$ cat src/rtl/control_decode_pipe_pkg.sv
// Instruction classes, the control bundle carried down the pipe, and the
// result/forwarding select encodings shared by the pipelined control decoder.
package control_decode_pipe_pkg;
    localparam int CTRL_REG_ADDR_W   = 5;
    localparam int CTRL_RESULT_SRC_W = 3;

    typedef enum logic [2:0] {
        REG_COMPUTATION = 3'd0,
        IMM_COMPUTATION = 3'd1,
        LOAD            = 3'd2,
        STORE           = 3'd3,
        UPPER           = 3'd4,
        JUMP            = 3'd5,
        BRANCH          = 3'd6
    } InstructionTypes;

    typedef enum logic [2:0] {
        SUB_NONE         = 3'd0,
        LOAD_UPPER_IMM   = 3'd1,
        ADD_UPPER_IMM_PC = 3'd2,
        BEQ              = 3'd3,
        BNE              = 3'd4
    } InstructionSubTypes;

    localparam logic [CTRL_RESULT_SRC_W-1:0] RESULT_ALU   = 3'b000;
    localparam logic [CTRL_RESULT_SRC_W-1:0] RESULT_MEM   = 3'b001;
    localparam logic [CTRL_RESULT_SRC_W-1:0] RESULT_PC4   = 3'b010;
    localparam logic [CTRL_RESULT_SRC_W-1:0] RESULT_IMM   = 3'b011;
    localparam logic [CTRL_RESULT_SRC_W-1:0] RESULT_PCIMM = 3'b100;

    localparam logic [1:0] FWD_REG   = 2'b00;
    localparam logic [1:0] FWD_EXMEM = 2'b10;
    localparam logic [1:0] FWD_MEMWB = 2'b01;

    typedef struct packed {
        logic                         valid;
        logic                         regWrite;
        logic                         aluSrc;
        logic                         memWrite;
        logic                         jump;
        logic                         branch;
        InstructionSubTypes           subtype;
        logic [CTRL_RESULT_SRC_W-1:0] resultSrc;
        logic [CTRL_REG_ADDR_W-1:0]   rs1;
        logic [CTRL_REG_ADDR_W-1:0]   rs2;
        logic [CTRL_REG_ADDR_W-1:0]   rd;
    } ctrl_bundle_t;

    function automatic ctrl_bundle_t decodeCtrl(
        input logic                       valid,
        input InstructionTypes            instrType,
        input InstructionSubTypes         subType,
        input logic [CTRL_REG_ADDR_W-1:0] rs1,
        input logic [CTRL_REG_ADDR_W-1:0] rs2,
        input logic [CTRL_REG_ADDR_W-1:0] rd
    );
        ctrl_bundle_t b;
        b         = '0;
        b.valid   = valid;
        b.subtype = subType;
        b.rs1     = rs1;
        b.rs2     = rs2;
        b.rd      = rd;
        case (instrType)
            REG_COMPUTATION: b.regWrite = 1'b1;
            IMM_COMPUTATION: begin
                b.regWrite = 1'b1;
                b.aluSrc   = 1'b1;
            end
            LOAD: begin
                b.regWrite  = 1'b1;
                b.aluSrc    = 1'b1;
                b.resultSrc = RESULT_MEM;
            end
            STORE: begin
                b.memWrite = 1'b1;
                b.aluSrc   = 1'b1;
            end
            UPPER: begin
                b.regWrite = 1'b1;
                if (subType == LOAD_UPPER_IMM) begin
                    b.aluSrc    = 1'b1;
                    b.resultSrc = RESULT_IMM;
                end else begin
                    b.resultSrc = RESULT_PCIMM;
                end
            end
            JUMP: begin
                b.regWrite  = 1'b1;
                b.resultSrc = RESULT_PC4;
                b.jump      = 1'b1;
            end
            BRANCH:  b.branch = 1'b1;
            default: b.valid  = 1'b0;
        endcase
        if (!b.valid) b = '0;
        // x0 is hardwired, so a write to it is never a real producer
        if (b.rd == '0) b.regWrite = 1'b0;
        return b;
    endfunction
endpackage

$ cat src/rtl/control_decode_pipe_hazard_unit.sv
// Combinational RAW hazard detection (stall request) and EX operand
// forwarding selects for the 5-stage control pipe.
module control_decode_pipe_hazard_unit
    import control_decode_pipe_pkg::*;
#(
    parameter int FWD_EN = 1
)(
    input  logic                       idValid,
    input  InstructionTypes            idType,
    input  logic [CTRL_REG_ADDR_W-1:0] idRs1,
    input  logic [CTRL_REG_ADDR_W-1:0] idRs2,
    input  logic                       exRegWrite,
    input  logic                       exIsLoad,
    input  logic [CTRL_REG_ADDR_W-1:0] exRd,
    input  logic [CTRL_REG_ADDR_W-1:0] exRs1,
    input  logic [CTRL_REG_ADDR_W-1:0] exRs2,
    input  logic                       memRegWrite,
    input  logic [CTRL_REG_ADDR_W-1:0] memRd,
    input  logic                       wbRegWrite,
    input  logic [CTRL_REG_ADDR_W-1:0] wbRd,
    input  logic                       pcSrc,
    output logic                       stall,
    output logic [1:0]                 fwdA,
    output logic [1:0]                 fwdB
);
    logic usesRs1, usesRs2, exHit, memHit, rawHazard;

    function automatic logic readsProducer(
        input logic                       we,
        input logic [CTRL_REG_ADDR_W-1:0] rd,
        input logic                       u1,
        input logic                       u2,
        input logic [CTRL_REG_ADDR_W-1:0] r1,
        input logic [CTRL_REG_ADDR_W-1:0] r2
    );
        return we && (rd != '0) && ((u1 && (rd == r1)) || (u2 && (rd == r2)));
    endfunction

    function automatic logic [1:0] fwdSel(input logic [CTRL_REG_ADDR_W-1:0] rs);
        if (memRegWrite && (memRd == rs)) return FWD_EXMEM;
        if (wbRegWrite && (wbRd == rs))   return FWD_MEMWB;
        return FWD_REG;
    endfunction

    always_comb begin
        usesRs1 = idValid && (idType != UPPER) && (idType != JUMP);
        usesRs2 = idValid && (idType inside {REG_COMPUTATION, STORE, BRANCH});
        exHit   = readsProducer(exRegWrite, exRd, usesRs1, usesRs2, idRs1, idRs2);
        memHit  = readsProducer(memRegWrite, memRd, usesRs1, usesRs2, idRs1, idRs2);
        // Without bypass paths every in-flight producer must drain first
        if (FWD_EN != 0) rawHazard = exHit && exIsLoad;
        else             rawHazard = exHit || memHit;
        stall = rawHazard && !pcSrc;
        fwdA  = FWD_REG;
        fwdB  = FWD_REG;
        if (FWD_EN != 0) begin
            fwdA = fwdSel(exRs1);
            fwdB = fwdSel(exRs2);
        end
    end
endmodule

$ cat src/rtl/control_decode_pipe.sv
// Pipelined control decoder: decodes in ID and carries control through
// ID/EX, EX/MEM and MEM/WB with stall, forwarding and redirect squash.
module control_decode_pipe
    import control_decode_pipe_pkg::*;
#(
    parameter int REG_ADDR_W   = CTRL_REG_ADDR_W,
    parameter int RESULT_SRC_W = CTRL_RESULT_SRC_W,
    parameter int FWD_EN       = 1
)(
    input  logic                    iClk,
    input  logic                    iRstN,
    input  logic                    iValid,
    input  InstructionTypes         iInstructionType,
    input  InstructionSubTypes      iInstructionSubType,
    input  logic [REG_ADDR_W-1:0]   iRs1,
    input  logic [REG_ADDR_W-1:0]   iRs2,
    input  logic [REG_ADDR_W-1:0]   iRd,
    input  logic                    iZero,
    output logic                    oStall,
    output logic                    oFlushIfId,
    output logic                    oPcSrc,
    output logic                    oExAluSrc,
    output logic [1:0]              oFwdA,
    output logic [1:0]              oFwdB,
    output logic                    oMemMemWrite,
    output logic                    oWbRegWrite,
    output logic [REG_ADDR_W-1:0]   oWbRd,
    output logic [RESULT_SRC_W-1:0] oWbResultSrc
);
    ctrl_bundle_t            idBundle;
    ctrl_bundle_t            idEx_p0;
    logic                    exMemRegWrite_p1, exMemMemWrite_p1;
    logic [REG_ADDR_W-1:0]   exMemRd_p1;
    logic [RESULT_SRC_W-1:0] exMemResultSrc_p1;
    logic                    memWbRegWrite_p2;
    logic [REG_ADDR_W-1:0]   memWbRd_p2;
    logic [RESULT_SRC_W-1:0] memWbResultSrc_p2;
    logic                    branchTaken, pcSrc, stall;

    assign idBundle = decodeCtrl(iValid, iInstructionType, iInstructionSubType, iRs1, iRs2, iRd);

    always_comb begin
        branchTaken = 1'b0;
        if (idEx_p0.subtype == BEQ)      branchTaken = iZero;
        else if (idEx_p0.subtype == BNE) branchTaken = !iZero;
        pcSrc = idEx_p0.valid && (idEx_p0.jump || (idEx_p0.branch && branchTaken));
    end

    control_decode_pipe_hazard_unit #(.FWD_EN(FWD_EN)) hazardUnit (
        .idValid     (idBundle.valid),
        .idType      (iInstructionType),
        .idRs1       (iRs1),
        .idRs2       (iRs2),
        .exRegWrite  (idEx_p0.regWrite),
        .exIsLoad    (idEx_p0.resultSrc == RESULT_MEM),
        .exRd        (idEx_p0.rd),
        .exRs1       (idEx_p0.rs1),
        .exRs2       (idEx_p0.rs2),
        .memRegWrite (exMemRegWrite_p1),
        .memRd       (exMemRd_p1),
        .wbRegWrite  (memWbRegWrite_p2),
        .wbRd        (memWbRd_p2),
        .pcSrc       (pcSrc),
        .stall       (stall),
        .fwdA        (oFwdA),
        .fwdB        (oFwdB)
    );

    always_ff @(posedge iClk or negedge iRstN) begin
        if (!iRstN) begin
            idEx_p0           <= '0;
            exMemRegWrite_p1  <= 1'b0;
            exMemMemWrite_p1  <= 1'b0;
            exMemRd_p1        <= '0;
            exMemResultSrc_p1 <= '0;
            memWbRegWrite_p2  <= 1'b0;
            memWbRd_p2        <= '0;
            memWbResultSrc_p2 <= '0;
        end else begin
            // ID -> ID/EX: a redirect or a stall replaces the ID instruction with a bubble
            if (pcSrc || stall) idEx_p0 <= '0;
            else                idEx_p0 <= idBundle;
            // ID/EX -> EX/MEM
            exMemRegWrite_p1  <= idEx_p0.regWrite;
            exMemMemWrite_p1  <= idEx_p0.memWrite;
            exMemRd_p1        <= idEx_p0.rd;
            exMemResultSrc_p1 <= idEx_p0.resultSrc;
            // EX/MEM -> MEM/WB
            memWbRegWrite_p2  <= exMemRegWrite_p1;
            memWbRd_p2        <= exMemRd_p1;
            memWbResultSrc_p2 <= exMemResultSrc_p1;
        end
    end

    assign oStall       = stall;
    assign oFlushIfId   = pcSrc;
    assign oPcSrc       = pcSrc;
    assign oExAluSrc    = idEx_p0.aluSrc;
    assign oMemMemWrite = exMemMemWrite_p1;
    assign oWbRegWrite  = memWbRegWrite_p2;
    assign oWbRd        = memWbRd_p2;
    assign oWbResultSrc = memWbResultSrc_p2;
endmodule

$ cat config.mk
export PLATFORM = ihp-sg13g2
export DESIGN_NAME = control_decode_pipe
export DESIGN_NICKNAME = d
export VERILOG_FILES = /design/src/rtl/control_decode_pipe_pkg.sv /design/src/rtl/control_decode_pipe_hazard_unit.sv /design/src/rtl/control_decode_pipe.sv
export SDC_FILE = /design/constraint.sdc
export NUM_CORES = 1
export LEC_CHECK = 0
export BUFFER_PORTS_ARGS = -buffer_cell sg13g2_buf_4
export CORE_MARGIN = 25
export CORE_UTILIZATION = 54
export DETAILED_ROUTE_END_ITERATION = 10
export GPL_TIMING_DRIVEN = 0
export PLACE_DENSITY = 0.87
export SLEW_MARGIN = 10
export SYNTH_ARGS = -nofsm -noshare
export SYNTH_HDL_FRONTEND = slang
export SYNTH_SLANG_ARGS = --single-unit
$ cat constraint.sdc
create_clock -name iClk -period 1.35 [get_ports iClk]
set_input_delay 0.135 -clock iClk [delete_from_list [all_inputs] [get_ports iClk]]
set_output_delay 0.135 -clock iClk [all_outputs]
set_load 0.01 [all_outputs]
* After elaboration in Yosys (flattened, before gate mapping)
Index checks and enable logic that the tools add are counted.
** Word-level totals
- Register bits :: 46
- Input port bits :: 25
** Cells by class
- Eq/ne operators :: 18
- Multiplexer cells :: 28
- Reduce and logical (&&, ||, !) cells :: 27
** Operators with widths (count)
- $mux 27 :: 2
- $eq 5x5->1 :: 6
- $mux 2 :: 8
- $logic_and 1x1->1 :: 15
- $mux 1 :: 15
- $eq 3x3->1 const B :: 4
- $eq 3x1->1 const B :: 3
- $eq 3x2->1 const B :: 3
- $pmux 3 s3 :: 1
- $reduce_or 7->1 :: 1
- $ne 3x3->1 const B :: 2
- $logic_not 5->1 :: 1
- $reduce_bool 5->1 :: 1
- $reduce_or 5->1 :: 1
- $logic_not 3->1 :: 1
- $logic_or 1x1->1 :: 3
- $mux 3 :: 1
- $reduce_bool 3->1 :: 1
- $reduce_or 3->1 :: 1
- $logic_not 1->1 :: 2
- $pmux 1 s2 :: 1

* Longest topological paths before layout
Gate-level depths: netlist of run 1.
- Depth after elaboration :: 13
- Gate-level depth with buffers :: 8

* By module
From an unflattened synthesis of run 1, not the netlist that was laid out.
** Second synthesis, totals
- Cells, all modules :: 178
- Area total of the unflattened synthesis :: 3552.5 um2
** By module, submodules not included
- control_decode_pipe :: times used 1, cells an instance 126, area each 2893.9 um2, sequential area each 2253.5 um2
- control_decode_pipe_hazard_unit :: times used 1, cells an instance 52, area each 658.6 um2, sequential area each 0.0 um2

* Worst setup path before layout of run 1
No wires, ideal clock.
- Path kind :: reg2out
- From :: reg idEx_p0[0] in the netlist's numbering
- To :: out oStall
- Data arrival time :: 0.950 ns
- Slack :: 0.265 ns
- Stages on the path, launching flop included :: 7
- Buffers on the path :: 1
- Cells stage by stage :: dfrbpq_1 -> xor2_1 -> nor3_1 -> nand4_1 -> a221oi_1 -> buf_4 -> nor2b_1
** Between the ends
- Longest elaborated chain between the ends :: 6
- Elaborated cells between the ends (all ways) :: 10
- Classes of those cells :: 2 x eq/ne; 8 x reduce/logical
** Ends and longest elaborated chain
- start: declaration :: RTL line control_decode_pipe.sv:31 : ctrl_bundle_t idEx_p0;
- start signal: assignment :: RTL line control_decode_pipe.sv:82 : else idEx_p0 <= idBundle;
- $eq 5x5->1 :: RTL line control_decode_pipe_hazard_unit.sv:36 : return we && (rd != '0) && ((u1 && (rd == r1)) || (u2 && (rd == r2)));
- $logic_and 1x1->1 :: RTL line control_decode_pipe_hazard_unit.sv:36
- $logic_or 1x1->1 :: RTL line control_decode_pipe_hazard_unit.sv:36
- $logic_and 1x1->1 (*) :: RTL line control_decode_pipe_hazard_unit.sv:36
- $logic_and 1x1->1 (*) :: RTL line control_decode_pipe_hazard_unit.sv:51 : if (FWD_EN != 0) rawHazard = exHit && exIsLoad;
- $logic_and 1x1->1 (*) :: RTL line control_decode_pipe_hazard_unit.sv:53 : stall = rawHazard && !pcSrc;
- end: declaration :: RTL line control_decode_pipe.sv:19 : output logic oStall,
Every way passes the cells marked *; elsewhere a longest branch is shown, timed or not.

* Worst setup path in the final report of run 1
- From :: reg idEx_p0[1] in the netlist's numbering
- To :: out oStall
Same word-level chain as after synthesis.

==> metrics.txt, run 1 <==
# TYPE chip_impl_metric gauge
chip_impl_info{name="outcome",value="finished, violations left"} 1
chip_impl_info{name="violations",value="setup timing"} 1
chip_impl_info{name="cts_tree",value="built"} 1
chip_impl_metric{name="tap-cell-count",unit=""} 0
chip_impl_info{name="worst_setup_path_startpoint",value="idEx_p0[1]"} 1
chip_impl_metric{name="skew",unit="ns"} 0.00731
chip_impl_metric{name="relSlewSlack",unit="%"} 90.5
chip_impl_metric{name="clk_pin_slew",unit="ns"} 0.05
chip_impl_metric{name="area_growth_syn_to_layout",unit="%"} 29.3
chip_impl_metric{name="rrSetupSlack",unit="ns"} -0.11
chip_impl_metric{name="post_place_setup_slack",unit="ns"} -0.206
chip_impl_metric{name="p_int",unit="mW"} 2.29
chip_impl_metric{name="timing.critical_path.arrival",unit="ns"} 1.34
chip_impl_info{name="synthFlopType",value="dfrbpq_1"} 1
chip_impl_metric{name="p_sw_share",unit="%"} 15.6
chip_impl_metric{name="maxCapViolCount",unit=""} 0
chip_impl_metric{name="finalNonFillerCells",unit=""} 255
chip_impl_metric{name="drive_gt1_share",unit="%"} 29.8
chip_impl_info{name="worst_r2r_startpoint",value="idEx_p0[1]"} 1
chip_impl_metric{name="initial_antenna_violation_count",unit=""} 0
chip_impl_metric{name="p_seq_share",unit="%"} 71.7
chip_impl_metric{name="post-route-worst-setup-slack",unit="ns"} -0.122
chip_impl_info{name="grt_setup_unrepaired",value="yes"} 1
chip_impl_metric{name="setup_viol_count_final",unit=""} 21
chip_impl_metric{name="wl_metal2",unit="um"} 3820
chip_impl_metric{name="pwr-share-clk",unit="%"} 19.6
chip_impl_metric{name="syn_inst",unit=""} 181
chip_impl_metric{name="fanout_violations",unit=""} 0
chip_impl_metric{name="synth-seq-cells",unit=""} 46
chip_impl_info{name="last_element_of_the_critical_path",value="oStall"} 1
chip_impl_metric{name="final_net_count",unit=""} 280
chip_impl_metric{name="required",unit="ns"} 1.22
chip_impl_metric{name="syn_nets",unit=""} 206
chip_impl_metric{name="vias_per_cell",unit=""} 6.13
chip_impl_metric{name="routed_wirelength",unit="um"} 7070
chip_impl_info{name="mostFrequentLayoutCells",value="49 x buf_4, 42 x dfrbpq_1, 24 x xor2_1, 21 x nand2_1"} 1
chip_impl_metric{name="gr-usage-all-layers",unit="%"} 5.58
chip_impl_metric{name="min_period_over_period",unit="%"} 109
chip_impl_metric{name="metal4_length",unit="um"} 443
chip_impl_metric{name="slew_viol_final",unit=""} 0
chip_impl_metric{name="dieWidth",unit="um"} 133
chip_impl_metric{name="first_global_vias",unit=""} 1578
chip_impl_metric{name="power.switching",unit="uW"} 422
chip_impl_info{name="mostFrequentLayoutCell",value="buf_4"} 1
chip_impl_metric{name="peakVddDrop",unit="mV"} 2.31
chip_impl_metric{name="synthesis.area_per_instance",unit="um^2"} 20.6
chip_impl_metric{name="numCtsBuffers",unit=""} 9
chip_impl_metric{name="worstRegToRegCells",unit=""} 10
chip_impl_metric{name="dieHeight",unit="um"} 133
chip_impl_metric{name="final_period_minus_worst_setup_slack",unit="ns"} 1.47
chip_impl_metric{name="grt_max_degree",unit=""} 9
chip_impl_metric{name="clock.fmax",unit="MHz"} 679
chip_impl_info{name="sort_of_element_at_the_end_of_the_critical_path",value="output pin"} 1
chip_impl_metric{name="io_buffer_count",unit=""} 39
chip_impl_info{name="critical_register_to_register_path_endpoint",value="idEx_p0[20]"} 1
chip_impl_metric{name="gpl.final_weighted_congestion",unit=""} 0.495
chip_impl_metric{name="setup-tns-final",unit="ns"} -1.67
chip_impl_metric{name="comb_power_share",unit="%"} 8.7
chip_impl_metric{name="final_design_area_no_fill",unit="um^2"} 4830
chip_impl_metric{name="wl_per_cell",unit="um"} 27.7
chip_impl_metric{name="cts_num_sinks",unit=""} 46
chip_impl_metric{name="drtPass1Iterations",unit=""} 4
chip_impl_metric{name="hpwlAfterDp",unit="um"} 5160
chip_impl_metric{name="vias",unit=""} 1563
chip_impl_metric{name="die_area",unit="um^2"} 17700
chip_impl_metric{name="tightest_slew",unit="ns"} 0.237
chip_impl_metric{name="cells_on_worst_hold_path",unit=""} 3
chip_impl_metric{name="yosys_warnings",unit=""} 1
chip_impl_metric{name="cts.htree.levels",unit=""} 3
chip_impl_metric{name="floorplan.rows",unit=""} 21
chip_impl_info{name="timing.hold.worst.class",value="in -> reg"} 1
chip_impl_metric{name="floorplan.io_pins",unit=""} 43
chip_impl_metric{name="floorplan.core_area",unit="um^2"} 6550
chip_impl_info{name="timing.setup.critical_path_class",value="reg -> out"} 1
chip_impl_metric{name="antenna_left",unit=""} 0
chip_impl_metric{name="post_synth_num_cell_types",unit=""} 26
chip_impl_metric{name="wire_length_of_the_first_global_routing_pass",unit="um"} 10800
chip_impl_info{name="cts.root.buffer_cell",value="buf_4"} 1
chip_impl_metric{name="syn-cell-area",unit="um^2"} 3730
chip_impl_metric{name="cts_max_path_buffers",unit=""} 2
chip_impl_metric{name="initial_util",unit="%"} 57.0
chip_impl_metric{name="seq_area_frac_synth",unit="%"} 60.3
chip_impl_metric{name="dp.cells",unit=""} 237
chip_impl_metric{name="dr.first_iter.drc_count",unit=""} 149
chip_impl_metric{name="metal3WireLength",unit="um"} 2810
chip_impl_metric{name="antenna_cells_inserted",unit=""} 0
chip_impl_metric{name="gr-total-overflow",unit=""} 0
chip_impl_metric{name="biggest_fanout_along_the_worst_timing_path",unit=""} 3
chip_impl_metric{name="final_hold_viol_count",unit=""} 0
chip_impl_metric{name="placed_area",unit="um^2"} 4420
chip_impl_metric{name="clk-insertion-delay-late",unit="ns"} 0.22
chip_impl_info{name="highest_layer",value="Metal4"} 1
chip_impl_info{name="critPathLaunchType",value="flop"} 1
chip_impl_metric{name="cellPowerDensity",unit="nW/um^2"} 562
chip_impl_metric{name="post-route-drc-count",unit=""} 0
chip_impl_metric{name="leakage",unit="nW"} 149
==> worst max-delay path, stage by stage (launching register included) <==
cell and delay (ns):
dfrbpq_2 0.20, xor2_1 0.10, nor4_2 0.16, nand3_1 0.11, a221oi_1 0.20, buf_4 0.15, nor2b_2 0.11, buf_8 0.08
==> synth_stat cells (2+ instances only) <==
cell	n	area [um^2]
nand3_1	6	54.4
buf_8	5	118
mux2_2	2	39.9
o21ai_1	3	27.2
xor2_1	24	348
buf_1	4	29.0
nand2_1	21	152
and3_1	2	25.4
xnor2_1	7	102
inv_1	6	32.7
nor4_1	14	152
nor3_1	21	191
a21oi_1	2	18.1
nand4_1	2	21.8
dfrbpq_1	46	2250
buf_2	2	18.1
nor2_1	5	36.3
==> metal layers <==
| layer | global-route usage, % | vias up |
|---|---|---|
| Metal5 | 0 | - |
| Metal4 | 0 | 0 |
| Metal3 | 7.79 | 70 |
| Metal2 | 15.4 | 694 |
| Metal1 | - | 799 |
==> what timing repair did <==
item                                    in CTS  in global routing
pin swaps                                    6                  7
resized for setup                           23                 11
endpoints found under the setup margin      21                 27
setup buffers                                5                  4
hold buffers                                 0                  0
==> layout make-up <==
class | count | area, um^2
buffer | 12 | 220
clock buffer | 9 | 131
clock inverter | 2 | 10.9
fill | 275 | 1730
inverter | 6 | 32.7
multi-input combinational | 117 | 1310
sequential | 46 | 2260
timing repair buffer | 63 | 867
==> registers in the layout, summed over array words and instances, names as in the netlist <==
signal and flops:
oMemMemWrite 1, exMemResultSrc_p1 3, oWbRd 5, oWbRegWrite 1, oExAluSrc 1, oWbResultSrc 3
exMemRd_p1 5, exMemRegWrite_p1 1, idEx_p0 26
==> stage by stage <==
| step | util [%] | power, mW | hold WS (ns) |
|---|---|---|---|
| after floorplan | - | 2.07 | 0.184 |
| after global placement | 65.6 | 2.17 | 0.184 |
| after detailed placement | 67.5 | 2.19 | 0.184 |
| after CTS | 72.1 | 2.71 | 0.0495 |
| after global routing | 73.7 | 2.79 | 0.0450 |
| final | 73.7 | 2.71 | 0.0599 |
==> cell families (layout without fill, tap and decap cells) <==
family	count (synthesis)	count (layout)	synth area share (%)
xor gates and xnor gates	31	31	12.1
buffers and inverters	18	92	5.69
AOI/OAI and AO/OA	7	7	1.94
muxes	2	2	1.07
and+or+nand+nor	77	77	18.9
DFF	46	46	60.3
==> power groups by stage <==
stage / Combinational (mW) / Sequential [mW] / Clock (mW)
floorplan: 0.108 / 1.96 / 0
global placement: 0.206 / 1.96 / 0
detailed placement: 0.221 / 1.97 / 0
CTS: 0.229 / 1.95 / 0.532
global route: 0.259 / 1.95 / 0.584
finish: 0.236 / 1.94 / 0.532
==> worst min path at each step <==
stage / from / to
after detailed placement: idEx_p0[23] / oMemMemWrite
after global routing: iRd[0] / idEx_p0[0]
final: iRd[3] / idEx_p0[3]
after floorplan: idEx_p0[23] / oMemMemWrite
after global placement: idEx_p0[23] / oMemMemWrite
after CTS: iInstructionSubType[2] / idEx_p0[20]
Note: power is estimated with default switching activity, not from simulation.
==> inputs of run 2 (changes only) <==
--- a/config.mk
+++ b/config.mk
@@ -11,6 +11,7 @@
 export DETAILED_ROUTE_END_ITERATION = 10
 export GPL_TIMING_DRIVEN = 0
 export PLACE_DENSITY = 0.87
+export SETUP_SLACK_MARGIN = 0.4
 export SLEW_MARGIN = 10
 export SYNTH_ARGS = -nofsm -noshare
 export SYNTH_HDL_FRONTEND = slang
==> constraint.sdc (replaced) <==
create_clock -name iClk -period 1.5 [get_ports iClk]
set_input_delay 0.15 -clock iClk [delete_from_list [all_inputs] [get_ports iClk]]
set_output_delay 0.15 -clock iClk [all_outputs]
set_load 0.01 [all_outputs]
==> metrics.txt, run 2 (synthesis results as in run 1) <==
# TYPE chip_impl_metric gauge
chip_impl_info{name="outcome",value="finished, violations left"} 1
chip_impl_info{name="violations",value="setup timing"} 1
chip_impl_metric{name="min_period_over_period",unit="%"} 100
chip_impl_metric{name="final_period_minus_worst_setup_slack",unit="ns"} 1.50
chip_impl_metric{name="drtPass1Iterations",unit=""} 4
chip_impl_metric{name="post-route-drc-count",unit=""} 0
chip_impl_metric{name="first_global_vias",unit=""} 1547
chip_impl_info{name="critPathLaunchType",value="flop"} 1
chip_impl_metric{name="antenna_cells_inserted",unit=""} 0
chip_impl_metric{name="floorplan.io_pins",unit=""} 43
chip_impl_metric{name="gr-total-overflow",unit=""} 0
chip_impl_metric{name="worstRegToRegCells",unit=""} 11
chip_impl_metric{name="tightest_slew",unit="ns"} 0.258
chip_impl_metric{name="required",unit="ns"} 1.35
chip_impl_metric{name="peakVddDrop",unit="mV"} 1.58
chip_impl_metric{name="rrSetupSlack",unit="ns"} 0.02
chip_impl_metric{name="tap-cell-count",unit=""} 0
chip_impl_metric{name="cells_on_worst_hold_path",unit=""} 3
chip_impl_metric{name="wire_length_of_the_first_global_routing_pass",unit="um"} 10200
chip_impl_metric{name="finalNonFillerCells",unit=""} 258
chip_impl_metric{name="largest_register_ffs",unit=""} 26
chip_impl_metric{name="cellPowerDensity",unit="nW/um^2"} 478
chip_impl_metric{name="drive_gt1_share",unit="%"} 45.0
chip_impl_metric{name="leakage",unit="nW"} 138
chip_impl_info{name="timing.setup.critical_path_class",value="reg -> out"} 1
chip_impl_info{name="largest-register",value="idEx_p0"} 1
chip_impl_info{name="mostFrequentLayoutCell",value="buf_4"} 1
chip_impl_metric{name="gpl.final_weighted_congestion",unit=""} 0.501
chip_impl_metric{name="cts_num_sinks",unit=""} 46
chip_impl_metric{name="biggest_fanout_along_the_worst_timing_path",unit=""} 4
chip_impl_metric{name="clk-insertion-delay-late",unit="ns"} 0.22
chip_impl_metric{name="die_area",unit="um^2"} 17700
chip_impl_metric{name="dieHeight",unit="um"} 133
chip_impl_metric{name="timing.critical_path.arrival",unit="ns"} 1.35
chip_impl_metric{name="area_growth_syn_to_layout",unit="%"} 38.6
chip_impl_metric{name="dp.cells",unit=""} 237
chip_impl_metric{name="cts_max_path_buffers",unit=""} 2
chip_impl_metric{name="setup_viol_count_final",unit=""} 1
chip_impl_info{name="mostFrequentLayoutCells",value="49 x buf_4, 34 x dfrbpq_1, 24 x xor2_1, 22 x buf_1"} 1
chip_impl_metric{name="clock.fmax",unit="MHz"} 665
chip_impl_metric{name="floorplan.rows",unit=""} 21
chip_impl_metric{name="fanout_violations",unit=""} 0
chip_impl_metric{name="dieWidth",unit="um"} 133
chip_impl_metric{name="initial_util",unit="%"} 57.0
chip_impl_info{name="cts_tree",value="built"} 1
chip_impl_metric{name="relSlewSlack",unit="%"} 89.7
chip_impl_metric{name="slew_viol_final",unit=""} 0
chip_impl_metric{name="post-route-worst-setup-slack",unit="ns"} -0.00410
chip_impl_metric{name="clk_pin_slew",unit="ns"} 0.05
chip_impl_metric{name="hpwlAfterDp",unit="um"} 5160
chip_impl_metric{name="final_core_utilization",unit="%"} 79.0
chip_impl_metric{name="io_buffer_count",unit=""} 39
chip_impl_info{name="grt_setup_unrepaired",value="yes"} 1
chip_impl_metric{name="final_net_count",unit=""} 283
chip_impl_metric{name="grt_max_degree",unit=""} 9
chip_impl_metric{name="floorplan.core_area",unit="um^2"} 6550
chip_impl_info{name="worst_r2r_startpoint",value="idEx_p0[3]"} 1
chip_impl_metric{name="antenna_left",unit=""} 0
chip_impl_info{name="holdCritStartpoint",value="iInstructionSubType[1]"} 1
chip_impl_metric{name="maxCapViolCount",unit=""} 0
chip_impl_metric{name="dr.first_iter.drc_count",unit=""} 139
chip_impl_metric{name="skew",unit="ns"} 0.00612
chip_impl_metric{name="vias",unit=""} 1621
chip_impl_metric{name="cts.htree.levels",unit=""} 3
chip_impl_metric{name="wl_per_cell",unit="um"} 31.2
chip_impl_info{name="cts.root.buffer_cell",value="buf_4"} 1
chip_impl_info{name="sort_of_element_at_the_end_of_the_critical_path",value="output pin"} 1
chip_impl_metric{name="numCtsBuffers",unit=""} 9
chip_impl_metric{name="gr-usage-all-layers",unit="%"} 5.29
chip_impl_info{name="critical_register_to_register_path_endpoint",value="idEx_p0[23]"} 1
chip_impl_info{name="timing.hold.worst_endpoint",value="idEx_p0[19]"} 1
chip_impl_info{name="timing.hold.worst.class",value="in -> reg"} 1
chip_impl_metric{name="vias_per_cell",unit=""} 6.28
chip_impl_metric{name="initial_antenna_violation_count",unit=""} 0
chip_impl_metric{name="power",unit="mW"} 2.48
chip_impl_metric{name="routed_wirelength",unit="um"} 8060
chip_impl_metric{name="final_hold_viol_count",unit=""} 0
## run 2: cell types whose count changed in the layout (fill, tap and decap cells not counted), moves of 2 or more
cell      change
buf_1         +2
buf_16        +2
dfrbpq_1      -8
dfrbpq_2      +8
nor3_1       -19
nor3_2       +19
nor4_1       -10
nor4_2       +10
## run 2: how the worst max path moves through the flow
stage,end,cells after the start,startpoint
detailed placement,idEx_p0[23],10,iInstructionType[2]
finish,oStall,7,idEx_p0[3]
floorplan,oStall,6,idEx_p0[0]
global placement,oStall,7,idEx_p0[0]
global route,oStall,7,idEx_p0[3]
CTS,oStall,7,idEx_p0[2]
## run 2: layout make-up
class                      instances  area [um^2]
buffer                            12          225
clock buffer                       9          131
clock inverter                     2         10.9
fill                             229         1380
inverter                           6         32.7
multi-input combinational        117         1560
sequential                        46         2280
timing repair buffer              66          943
## run 2: layer usage
| layer | vias to the layer above | wire, um | global-route usage (%) | part of all wire [%] |
|---|---|---|---|---|
| Metal3 | 49 | 3160 | 7.85 | 39 |
| Metal1 | 810 | - | - | - |
| Metal2 | 762 | 4500 | 14.0 | 56 |
| Metal5 | - | 0 | 0 | 0 |
| Metal4 | 0 | 394 | 0 | 4.9 |
## run 2: timing repair
item / in CTS / in global routing
pin swaps: 8 / 23
setup buffers: 5 / 5
hold buffers: 0 / 0
resized for setup: 29 / 44
endpoints found under the setup margin: 31 / 34
## run 2: through the flow
step                TNS (ns)  worst slack (ns)  hold WS (ns)  instance area, um^2
global route           -1.16           -0.0947        0.0702                 5170
floorplan                  0             0.417         0.184                 3740
global placement           0             0.198         0.184                 4300
finish              -0.00410          -0.00410        0.0898                 5170
CTS                        0            0.0573        0.0711                 4730
detailed placement         0            0.0177         0.184                 4430
## run 2: worst max-delay path, cell delays in order, from the launching register on
cell and delay, ns:
dfrbpq_2 0.22, xor2_1 0.14, nor4_2 0.16, nand3_1 0.12, a221oi_1 0.17, buf_4 0.14, nor2b_2 0.12, buf_8 0.08
## run 2: where the power goes
| part | internal (mW) | switching, mW |
|---|---|---|
| logic | 0.126 | 0.115 |
| clock network | 0.224 | 0.252 |
| registers | 1.73 | 0.0307 |
| total | 2.08 | 0.398 |
==> inputs of run 3 (changes only) <==
--- a/config.mk
+++ b/config.mk
@@ -7,10 +7,11 @@
 export LEC_CHECK = 0
 export BUFFER_PORTS_ARGS = -buffer_cell sg13g2_buf_4
 export CORE_MARGIN = 25
-export CORE_UTILIZATION = 54
+export CORE_UTILIZATION = 50
 export DETAILED_ROUTE_END_ITERATION = 10
+export GPL_ROUTABILITY_DRIVEN = 0
 export GPL_TIMING_DRIVEN = 0
-export PLACE_DENSITY = 0.87
+export PLACE_DENSITY = 0.82
 export SETUP_SLACK_MARGIN = 0.4
 export SLEW_MARGIN = 10
 export SYNTH_ARGS = -nofsm -noshare
==> metrics.txt, run 3 (synthesis results as in run 1) <==
# TYPE chip_impl_metric gauge
chip_impl_info{name="outcome",value="complete, no violations"} 1
chip_impl_info{name="critical_path.cell_chain",value="xor2_1, nor4_2, nand3_1, a221oi_1, buf_4, nor2b_2, buf_4"} 1
chip_impl_info{name="most_used_cell_along_the_critical_path",value="buf_4"} 1
chip_impl_metric{name="cellPowerDensity",unit="nW/um^2"} 502
chip_impl_metric{name="worstRegToRegCells",unit=""} 11
chip_impl_metric{name="antenna_cells_inserted",unit=""} 0
chip_impl_info{name="cts.root.buffer_cell",value="buf_4"} 1
chip_impl_metric{name="dieWidth",unit="um"} 136
chip_impl_metric{name="clock.fmax",unit="MHz"} 708
chip_impl_metric{name="fillerInstances",unit=""} 317
chip_impl_metric{name="required",unit="ns"} 1.35
chip_impl_metric{name="comb_power_share",unit="%"} 9.1
chip_impl_metric{name="fanout_violations",unit=""} 0
chip_impl_metric{name="p_seq_share",unit="%"} 72.0
chip_impl_metric{name="grt_max_degree",unit=""} 9
chip_impl_metric{name="p_int",unit="mW"} 2.08
chip_impl_metric{name="skew",unit="ns"} 0.00666
chip_impl_metric{name="area_growth_syn_to_layout",unit="%"} 30.5
chip_impl_info{name="mostFrequentLayoutCell",value="buf_4"} 1
chip_impl_metric{name="initial_util",unit="%"} 52.3
chip_impl_info{name="critPathLaunchType",value="flop"} 1
chip_impl_metric{name="routed_wirelength",unit="um"} 6630
chip_impl_info{name="worst_setup_path_startpoint",value="idEx_p0[1]"} 1
chip_impl_metric{name="largest_register_ffs",unit=""} 26
chip_impl_metric{name="clk_pin_slew",unit="ns"} 0.04
chip_impl_metric{name="floorplan.rows",unit=""} 22
chip_impl_metric{name="finalNonFillerCells",unit=""} 258
chip_impl_metric{name="hpwlAfterDp",unit="um"} 5190
chip_impl_metric{name="wl_per_cell",unit="um"} 25.7
chip_impl_metric{name="leakage",unit="nW"} 185
chip_impl_metric{name="peakVddDrop",unit="mV"} 3.54
chip_impl_metric{name="die_area",unit="um^2"} 18600
chip_impl_metric{name="biggest_fanout_along_the_worst_timing_path",unit=""} 4
chip_impl_metric{name="numCtsBuffers",unit=""} 9
chip_impl_metric{name="initial_antenna_violation_count",unit=""} 0
chip_impl_metric{name="drive_gt1_share",unit="%"} 39.1
chip_impl_metric{name="vias",unit=""} 1522
chip_impl_metric{name="dp.cells",unit=""} 237
chip_impl_metric{name="dr.first_iter.drc_count",unit=""} 120
chip_impl_metric{name="post_place_setup_slack",unit="ns"} -0.0136
chip_impl_info{name="last_element_of_the_critical_path",value="oStall"} 1
chip_impl_metric{name="io_buffer_count",unit=""} 39
chip_impl_metric{name="post-route-worst-setup-slack",unit="ns"} 0.0874
chip_impl_metric{name="relSlewSlack",unit="%"} 90.8
chip_impl_metric{name="wire_length_of_the_first_global_routing_pass",unit="um"} 10300
chip_impl_metric{name="cts.htree.levels",unit=""} 3
chip_impl_metric{name="dieHeight",unit="um"} 136
chip_impl_metric{name="holdBufCountCts",unit=""} 0
chip_impl_metric{name="final_core_utilization",unit="%"} 68.2
chip_impl_metric{name="slew_viol_final",unit=""} 0
chip_impl_metric{name="reg_area",unit="um^2"} 2290
chip_impl_metric{name="final_net_count",unit=""} 283
chip_impl_info{name="largest-register",value="idEx_p0"} 1
chip_impl_metric{name="power.switching",unit="uW"} 368
chip_impl_metric{name="pwr-share-clk",unit="%"} 19.0
chip_impl_metric{name="floorplan.core_area",unit="um^2"} 7150
chip_impl_info{name="timing.hold.worst.class",value="in -> reg"} 1
chip_impl_metric{name="antenna_left",unit=""} 0
chip_impl_metric{name="rrSetupSlack",unit="ns"} 0.13
chip_impl_info{name="worst_r2r_startpoint",value="idEx_p0[1]"} 1
chip_impl_metric{name="cts_max_path_buffers",unit=""} 2
chip_impl_metric{name="post-route-drc-count",unit=""} 0
chip_impl_metric{name="path_buf_inv",unit=""} 2
chip_impl_metric{name="min_period_over_period",unit="%"} 94.2
chip_impl_metric{name="gr-usage-all-layers",unit="%"} 5.17
chip_impl_metric{name="vias_per_cell",unit=""} 5.90
chip_impl_metric{name="tightest_slew",unit="ns"} 0.230
chip_impl_info{name="critical_register_to_register_path_endpoint",value="idEx_p0[7]"} 1
chip_impl_metric{name="cpPeakStageDelay",unit="ns"} 0.20
chip_impl_metric{name="footprint_of_the_multi_input_gates",unit="um^2"} 1360
chip_impl_metric{name="final_hold_viol_count",unit=""} 0
chip_impl_metric{name="final_period_minus_worst_setup_slack",unit="ns"} 1.41
chip_impl_metric{name="tap-cell-count",unit=""} 0
chip_impl_metric{name="clk-insertion-delay-late",unit="ns"} 0.22
chip_impl_metric{name="timing.critical_path.depth",unit=""} 7
chip_impl_metric{name="timing.critical_path.arrival",unit="ns"} 1.26
chip_impl_info{name="grt_setup_unrepaired",value="yes"} 1
chip_impl_metric{name="final.hold.worst_slack",unit="ns"} 0.0740
chip_impl_metric{name="first_global_vias",unit=""} 1588
chip_impl_info{name="mostFrequentLayoutCells",value="50 x buf_4, 28 x dfrbpq_1, 24 x xor2_1, 21 x nand2_1"} 1
chip_impl_metric{name="p_sw_share",unit="%"} 15.1
chip_impl_info{name="timing.setup.critical_path_class",value="reg -> out"} 1
chip_impl_metric{name="drtPass1Iterations",unit=""} 4
chip_impl_info{name="cts_tree",value="built"} 1
chip_impl_metric{name="setup_viol_count_final",unit=""} 0
chip_impl_info{name="critical_path.slowest_cell",value="dfrbpq_2"} 1
chip_impl_metric{name="floorplan.io_pins",unit=""} 43
chip_impl_info{name="sort_of_element_at_the_end_of_the_critical_path",value="output pin"} 1
chip_impl_metric{name="cts_num_sinks",unit=""} 46
chip_impl_metric{name="maxCapViolCount",unit=""} 0
chip_impl_metric{name="gr-total-overflow",unit=""} 0
chip_impl_info{name="timing.critical_path.max_delay_family",value="simple AND/OR/NAND/NOR gates"} 1
run 3: changes by cell type in the layout (fill, tap and decap cells not counted), moves of 2 or more:
cell      previous run  this run
nor3_1               1        20
nor3_2              21         2
dfrbpq_1            34        28
dfrbpq_2            12        18
nor4_1               2         8
nor4_2              12         6
buf_16               5         0
buf_8                7        11
buf_1               22        20
buf_2                4         6
run 3: routing by layer:
metal / GRT usage [%] / vias up / part of all wire (%) / wire [um]
Metal3: 7.80 / 41 / 43 / 2850
Metal2: 13.6 / 672 / 54 / 3550
Metal1: - / 809 / - / -
Metal4: 0 / 0 / 3.3 / 221
Metal5: 0 / - / 0 / 0
run 3: power groups by stage:
stage | registers, mW | clock network [mW] | logic [mW]
5_1_grt | 1.76 | 0.512 | 0.243
6_report | 1.76 | 0.464 | 0.221
2_1_floorplan | 1.76 | 0 | 0.0972
3_3_place_gp | 1.77 | 0 | 0.187
4_1_cts | 1.76 | 0.478 | 0.213
3_5_place_dp | 1.77 | 0 | 0.199
run 3: final cells by class:
| class | count | area share (%) |
|---|---|---|
| plain buffers | 12 | 3.76 |
| repair buffers | 66 | 17.9 |
| clock buffers | 9 | 2.68 |
| clock inverters | 2 | 0.223 |
| multi-input cells | 117 | 27.9 |
| inverters | 6 | 0.670 |
| flip-flops and latches | 46 | 46.9 |
run 3: worst min path at each step:
stage,startpoint,to,depth (start not counted)
floorplan,idEx_p0[23],oMemMemWrite,0
global placement,exMemResultSrc_p1[0],oWbResultSrc[0],0
detailed placement,exMemResultSrc_p1[1],oWbResultSrc[1],0
CTS,iRd[2],idEx_p0[2],3
global route,iInstructionSubType[2],idEx_p0[20],3
finish,iRd[3],idEx_p0[3],3
run 3: what timing repair did:
item	CTS	global route
setup buffers	8	2
gates resized for setup	41	10
pin swaps	10	7
gates cloned	0	0
setup endpoints to repair	31	32
run 3: worst reg2reg max path: stages, from the launching register on:
cell and delay (ns):
dfrbpq_2 0.20, xor2_1 0.11, nor4_2 0.15, nand3_1 0.09, a221oi_1 0.15, buf_4 0.13
buf_1 0.08, buf_8 0.08, buf_8 0.07, buf_8 0.07, buf_8 0.07, nor3_1 0.04
run 3: stage by stage:
stage / cell area, um^2 / power (mW) / TNS [ns]
6_report: 4870 / 2.44 / 0
5_1_grt: 4870 / 2.52 / 0
4_1_cts: 4790 / 2.45 / 0
3_5_place_dp: 4430 / 1.97 / -0.0672
3_3_place_gp: 4300 / 1.95 / 0
2_1_floorplan: 3740 / 1.86 / 0
